[src/rtl/instr_fetch_unit_pkg.sv]
// Shared types and constants for the instruction fetch unit:
// FSM state encoding, datapath width and the default reset PC.
package instr_fetch_unit_pkg;

   localparam int WORD_W = 16;
   localparam int CNT_W  = 8;

   localparam logic [WORD_W-1:0] DEFAULT_RESET_PC = 16'h0000;

   typedef enum logic [1:0] {
      IDLE  = 2'b00,
      WAIT  = 2'b01,
      FAULT = 2'b10
   } fetch_state_e;

endpackage

[src/rtl/instr_fetch_unit_pc_register.sv]
// Program counter register: parallel load for branches, +1 after a
// completed fetch (wraps modulo 2^16), asynchronous active-low reset.
import instr_fetch_unit_pkg::*;

module pc_register #(
   parameter logic [WORD_W-1:0] RESET_PC = DEFAULT_RESET_PC
) (
   input  logic              clock,
   input  logic              reset,
   input  logic              load,
   input  logic [WORD_W-1:0] load_value,
   input  logic              incr,
   output logic [WORD_W-1:0] pc
);

   logic [WORD_W-1:0] pc_r;

   // PC state; load wins should both ever be raised, though the FSM never does
   always_ff @(posedge clock or negedge reset) begin
      if (!reset) begin
         pc_r <= RESET_PC;
      end else if (load) begin
         pc_r <= load_value;
      end else if (incr) begin
         pc_r <= pc_r + 16'h0001;
      end else begin
         pc_r <= pc_r;
      end
   end

   assign pc = pc_r;

endmodule

[src/rtl/instr_fetch_unit.sv]
// Instruction fetch unit: IDLE/WAIT/FAULT handshake with memory, instruction
// register and wait-timeout supervision. Outputs come only from registers.
import instr_fetch_unit_pkg::*;

module instr_fetch_unit #(
   parameter logic [WORD_W-1:0] RESET_PC       = DEFAULT_RESET_PC,
   parameter int unsigned       TIMEOUT_CYCLES = 15
) (
   input  logic              clock,
   input  logic              reset,
   input  logic              fetch,
   input  logic              pc_load,
   input  logic [WORD_W-1:0] pc_load_value,
   input  logic              fault_clr,
   input  logic [WORD_W-1:0] mem_rdata,
   input  logic              mem_ready,
   output logic              mem_rd,
   output logic [WORD_W-1:0] mem_addr,
   output logic [WORD_W-1:0] IR,
   output logic [WORD_W-1:0] PC,
   output logic              ir_valid,
   output logic              busy,
   output logic              fetch_fault
);

   localparam logic [CNT_W-1:0] TIMEOUT_C = CNT_W'(TIMEOUT_CYCLES);

   fetch_state_e      state_r;
   fetch_state_e      next_state_s;
   logic [CNT_W-1:0]  wait_cnt_r;
   logic [CNT_W-1:0]  wait_cnt_next_s;
   logic [CNT_W-1:0]  wait_cnt_inc_s;
   logic [WORD_W-1:0] ir_r;
   logic              ir_valid_r;
   logic              ir_load_s;
   logic              pc_load_en_s;
   logic              pc_incr_s;
   logic [WORD_W-1:0] pc_s;

   pc_register #(
      .RESET_PC (RESET_PC)
   ) u_pc_register (
      .clock      (clock),
      .reset      (reset),
      .load       (pc_load_en_s),
      .load_value (pc_load_value),
      .incr       (pc_incr_s),
      .pc         (pc_s)
   );

   // Next-state, wait-counter and datapath-enable decode
   always_comb begin
      next_state_s    = state_r;
      wait_cnt_next_s = wait_cnt_r;
      wait_cnt_inc_s  = wait_cnt_r + 8'd1;
      ir_load_s       = 1'b0;
      pc_load_en_s    = 1'b0;
      pc_incr_s       = 1'b0;
      case (state_r)
         IDLE: begin
            // a same-edge branch lands before WAIT, so the fetch sees the new PC
            pc_load_en_s = pc_load;
            if (fetch) begin
               next_state_s    = WAIT;
               wait_cnt_next_s = 8'd0;
            end else begin
               next_state_s = IDLE;
            end
         end
         WAIT: begin
            if (mem_ready) begin
               ir_load_s    = 1'b1;
               pc_incr_s    = 1'b1;
               next_state_s = IDLE;
            end else begin
               wait_cnt_next_s = wait_cnt_inc_s;
               if (wait_cnt_inc_s == TIMEOUT_C) begin
                  next_state_s = FAULT;
               end else begin
                  next_state_s = WAIT;
               end
            end
         end
         FAULT: begin
            if (fault_clr) begin
               next_state_s = IDLE;
            end else begin
               next_state_s = FAULT;
            end
         end
         default: begin
            next_state_s    = IDLE;
            wait_cnt_next_s = 8'd0;
         end
      endcase
   end

   // State and wait-counter registers
   always_ff @(posedge clock or negedge reset) begin
      if (!reset) begin
         state_r    <= IDLE;
         wait_cnt_r <= 8'd0;
      end else begin
         state_r    <= next_state_s;
         wait_cnt_r <= wait_cnt_next_s;
      end
   end

   // Instruction register and its one-cycle valid pulse
   always_ff @(posedge clock or negedge reset) begin
      if (!reset) begin
         ir_r       <= 16'h0000;
         ir_valid_r <= 1'b0;
      end else begin
         ir_r       <= ir_load_s ? mem_rdata : ir_r;
         ir_valid_r <= ir_load_s;
      end
   end

   assign mem_rd      = (state_r == WAIT);
   assign busy        = (state_r == WAIT);
   assign fetch_fault = (state_r == FAULT);
   assign mem_addr    = pc_s;
   assign PC          = pc_s;
   assign IR          = ir_r;
   assign ir_valid    = ir_valid_r;

endmodule

[config.mk]
export PLATFORM = asap7
export DESIGN_NAME = instr_fetch_unit
export DESIGN_NICKNAME = d
export VERILOG_FILES = /design/src/rtl/instr_fetch_unit_pkg.sv /design/src/rtl/instr_fetch_unit_pc_register.sv /design/src/rtl/instr_fetch_unit.sv
export SDC_FILE = /design/constraint.sdc
export NUM_CORES = 1
export LEC_CHECK = 0
export BUFFER_PORTS_ARGS = -buffer_cell BUFx2_ASAP7_75t_R
export CAP_MARGIN = 20
export CELL_PAD_IN_SITES_DETAIL_PLACEMENT = 1
export CELL_PAD_IN_SITES_GLOBAL_PLACEMENT = 2
export CORE_MARGIN = 3
export CORE_UTILIZATION = 32
export CORNER = WC
export DETAILED_ROUTE_END_ITERATION = 10
export HOLD_SLACK_MARGIN = 10.0
export PLACE_DENSITY = 0.83
export SLEW_MARGIN = 20
export SYNTH_ARGS = -nofsm -noshare
export SYNTH_HDL_FRONTEND = slang
export SYNTH_SLANG_ARGS = --single-unit
[constraint.sdc]
# times in ps, capacitances in fF
create_clock -name clock -period 450 [get_ports clock]
set_input_delay 67.5 -clock clock [delete_from_list [all_inputs] [get_ports clock]]
set_output_delay 67.5 -clock clock [all_outputs]
set_load 2 [all_outputs]
* Word-level counts from Yosys, hierarchy flattened *
Cells that the tools add are included.

word-level totals
  RAM bits = 0
  logic and storage cells = 29
  memories = 0
  flip-flop bits (word level) = 43
  ROM bits = 0
  input port bits = 38
  latch bits = 0

operators by class
  bitwise logic cells = 1
  reduce and logical (&&, ||, !) cells = 3
  add/sub/neg operators = 2
  magnitude comparators = 0
  muxes and demuxes = 13
  div/mod/pow operators = 0
  shifts and indexed selects = 0
  multipliers = 0
  equality and inequality tests = 5

operators with widths
  cell                                           number
  2-to-1 mux 16 bit                              2
  case mux 8 bit (3 select lines)                1
  adder 16 x 1 -> 16 bit, second input constant  1
  2-to-1 mux 8 bit                               2
  adder 8 x 1 -> 8 bit, second input constant    1
  == test 8 x 4 -> 1 bit, second input constant  1
  2-to-1 mux 2 bit                               3
  case mux 2 bit (3 select lines)                1
  2-to-1 mux 1 bit                               4
  != test 2 bit, second input constant           2
  AND reduction 3 bit                            1
  == test 2 x 1 -> 1 bit, second input constant  1
  == test 2 bit, second input constant           1
  zero test 2 bit                                1
  nonzero test 2 bit                             1
  inverter 1 bit                                 1

* Longest topological paths before layout *
  depth after elaboration = 5
  mapped depth = 8
  mapped depth without buffers = 5

* By module *
From an unflattened synthesis, not the netlist that was laid out.

unflattened totals
  cell total of the unflattened synthesis = 267
  area total of the unflattened synthesis = 36.027 um^2

modules (own cells, without submodules)
  module            cells an instance  instances  seq. area each (um^2)  area an instance (um^2)
  instr_fetch_unit  153                1          10.235                 20.893
  pc_register       114                1          6.065                  15.134

* Worst setup path after synthesis *
OpenSTA, ideal clock, no wires.

  kind = register to register
  start point = register u_pc_register.pc_r[0], in the netlist u_pc_register.pc[0]
  end point = register u_pc_register.pc_r[11], in the netlist u_pc_register.pc[11]
  library setup time = 12.9 ps
  path slack = 68.3 ps
  buffers on the path = 1
  arrival = 368.8 ps
  data required time = 437.1 ps
  cell stages (with the launch flop) = 6
  cells stage by stage = DFFASRHQNx1 OR3x1 BUFx2 OR3x1 OA211x2 OR3x1

between the ends
  word-level cells in the longest chain between the ends = 3

RTL lines
  element                 line                                text
  from (decl)             instr_fetch_unit_pc_register.sv:16  logic [WORD_W-1:0] pc_r;
  from (signal assigned)  instr_fetch_unit_pc_register.sv:23  pc_r <= load_value;
  from (signal assigned)  instr_fetch_unit_pc_register.sv:25  pc_r <= pc_r + 16'h0001;
  from (signal assigned)  instr_fetch_unit_pc_register.sv:27  pc_r <= pc_r;
  adder 16 x 1 -> 16 bit  instr_fetch_unit_pc_register.sv:25
  2-to-1 mux 16 bit       instr_fetch_unit_pc_register.sv:24  end else if (incr) begin
  2-to-1 mux 16 bit       instr_fetch_unit_pc_register.sv:22  end else if (load) begin

No other way between the ends. The select of a mux whose other input is x is not followed.
A chain may end at the register's enable or synchronous reset.

* Worst setup path in the final report *
  start point = register state_r[0]
  end point = output mem_rd

between the ends
  word-level cells in the longest chain between the ends = 1

RTL lines
  element                 line                     text
  from (decl)             instr_fetch_unit.sv:28   fetch_state_e state_r;
  from (signal assigned)  instr_fetch_unit.sv:104  state_r <= next_state_s;
  == test 2 x 1 -> 1 bit  instr_fetch_unit.sv:120  assign mem_rd = (state_r == WAIT);
  to (decl)               instr_fetch_unit.sv:17   output logic mem_rd,

No other way between the ends.

==> results_dict.tcl <==
set metrics [dict create \
    status "complete, no violations" \
    design.die.area_um2 274 \
    fin_skew_ps 8.78 \
    cts.clk_slew.worst_paths_ps 65 \
    ioPinCount 90 \
    power.total_uw 325 \
    critPathLaunchType "flop" \
    p_clk_share_pct 15.3 \
    combPwrFrac_pct 47.3 \
    drv_slew 0 \
    p_seq_share_pct 37.3 \
    maxCapViolations 0 \
    tns_ps 0 \
    routed_wl_um 1050 \
    powerDensity_nw_per_um2 7140 \
    routed_via_density 6.33 \
    drtIter0Drc 55 \
    drt-pass1-iter-count 4 \
    ys_seq_area_share_pct 45.7 \
    period_minus_slack_ps 428 \
    synth_ff_type "DFFASRHQNx1" \
    wl_per_cell_um 2.27 \
    slew_headroom_pct 39.1 \
    switching_share_pct 40.7 \
    vias 2939 \
    post-route-period-util_pct 95.2 \
    grt_pass1_wl_um 1590 \
    grt_pass1_vias 2790 \
    synthCells 266 \
    synth_warnings 1 \
    p_int_uw 193 \
    final_area_um2 45.5 \
    clkSinkCount 43 \
    drive_gt1_share_pct 35.8 \
    grt_setup_unrepaired "false" \
    syn_avg_cell_area_um2 0.134 \
    fin_nets 425 \
    synth_cell_type_count 33 \
    portBuffers 89 \
    hpwlAfterDp_um 834 \
    holdWs_ps 14.9 \
    start_util_pct 33.0 \
    clock_tree.root_cell "BUFx2" \
    worst_pin_slew_ps 195 \
    peakVddDrop_v 0.00257 \
    fp.dieW_um 16.6 \
    synth_area_um2 35.7 \
    place.gp.congestion 0.506 \
    clockBufferDepth 2 \
    area_growth_pct 27.5 \
    grt_max_degree 30 \
    route.detailed.drc 0 \
    grt_overflow_total 0 \
    cts_buffers 5 \
    htree_levels 2 \
    setup_violations 0 \
    ys_ff_latch 43 \
    path_max_fanout 19 \
    async_flop_share_pct 100 \
    cts-resized-gates 0 \
    hold_class "primary input to flop" \
    die-height_um 16.6 \
    core-area_um2 108 \
    num_rows 38 \
    insertion_delay_ps 86 \
    worstSetupPathType "flop to output port" \
    leakagePower_nw 408 \
    placed_cell_area_um2 44.3 \
    detail-route-antenna-nets 0 \
    p_sw_uw 132 \
    crit_required_ps 383 \
    hold_violations 0 \
    diodes 0 \
    grt_use_total_pct 4.49 \
    critPathArrivalTime_ps 361 \
    cts_tree "built" \
    fmax_mhz 2330 \
    endpoint_kind "output port" \
]
## power groups by stage
stage | combinational [mW] | sequential (mW) | clock (mW)
2_1_floorplan | 0.109 | 0.124 | 0
3_3_place_gp | 0.155 | 0.124 | 0
3_5_place_dp | 0.156 | 0.124 | 0
4_1_cts | 0.158 | 0.122 | 0.0511
5_1_grt | 0.165 | 0.123 | 0.0537
6_report | 0.154 | 0.121 | 0.0498
## worst max-delay path, cell delays in order, from the launching register on
cell         delay (ps)
DFFASRHQNx1         120
INVx3                54
AND2x2               58
BUFx2                41
## logic make-up after synthesis
family          count (synthesis)  synth area share (%)
compound gates                 78                  22.4
buf+inv                        75                  12.6
simple gates                   68                  18.7
flops                          43                  45.7
other cells                     1                 0.122
xor+xnor                        1                 0.449
## layer usage
layer / up-vias / wire length [µm] / GRT usage (%)
M5: 0 / 79 / 2.27
M6: 0 / 0 / 0
M3: 168 / 464 / 8.08
M4: 52 / 131 / 3.04
M1: 1097 / - / -
M2: 1622 / 377 / 8.76
M7: - / 0 / 0
## synthesized netlist by cell type (4+ instances only)
cell type / count / area [µm²]
NOR2x1: 4 / 0.350
OA21x2: 8 / 0.816
OAI21x1: 4 / 0.467
AO22x1: 5 / 0.656
AND4x1: 7 / 0.714
INVx1: 42 / 1.84
AO21x1: 39 / 3.41
AO32x1: 9 / 1.05
AND3x1: 17 / 1.49
OR3x1: 13 / 1.14
BUFx2: 26 / 1.90
OR2x2: 7 / 0.612
OA211x2: 4 / 0.467
DFFASRHQNx1: 43 / 16.3
AND2x2: 4 / 0.350
AOI21x1: 6 / 0.700
## path summary, 6_finish.rpt
kind	cells after the start	slack, ps	from	end
setup / recovery	3	22	state_r[0]	mem_rd
max in group asynchronous	3	278	reset	IR[14]
min in group asynchronous	2	22	reset	u_pc_register.pc[5]
hold / removal	3	15	fetch	state_r[0]
setup reg to reg	5	28	state_r[1]	u_pc_register.pc[15]
hold reg to reg	1	90	wait_cnt_r[3]	wait_cnt_r[3]
## final cells by class
class	instances	area, µm²
clock buffers	6	0.569
clock inverters	2	0.175
fillers	726	62.5
inverters	44	1.97
multi-input cells	147	14.9
flip-flops and latches	43	16.3
well taps	76	2.22
tie cells	43	1.88
repair buffers	103	7.57
## per-stage QoR
step | worst slack [ps] | instances | util [%]
3_3_place_gp | 24.5 | 449 | 41.0
5_1_grt | 4.95 | 464 | 42.1
4_1_cts | 13.0 | 462 | 42.0
3_5_place_dp | 16.5 | 449 | 41.0
2_1_floorplan | 68.3 | 308 | -
6_report | 21.6 | 464 | 42.1
## timing repair
item	4_1_cts	5_1_grt
hold buffers	4	0
setup buffers	1	2
endpoints found under the hold margin	29	0
setup endpoints to repair	2	1
## flip-flops by register name, indices dropped and copies added (netlist names)
name              cells
state_r               2
u_pc_register.pc     16
ir_valid              1
wait_cnt_r            8
IR                   16
## placed cells by master, fill, tap and decap left out, types with 2 or more instances in the layout
cell type / synthesis / layout
AND2x2: 4 / 4
AND3x1: 17 / 17
AND4x1: 7 / 7
AO21x1: 39 / 39
AO221x1: 2 / 2
AO22x1: 5 / 5
AO32x1: 9 / 9
AOI21x1: 6 / 6
BUFx2: 26 / 106
DFFASRHQNx1: 43 / 43
INVx1: 42 / 42
INVx3: 1 / 2
NAND2x1: 2 / 2
NAND3x1: 2 / 2
NOR2x1: 4 / 4
NOR3x1: 3 / 3
OA211x2: 4 / 4
OA21x2: 8 / 8
OAI21x1: 4 / 4
OR2x2: 7 / 7
OR3x1: 13 / 13
OR4x1: 3 / 3
OR5x1: 3 / 3
TIEHIx1: 1 / 43
Power figures use the tool's default switching activity.
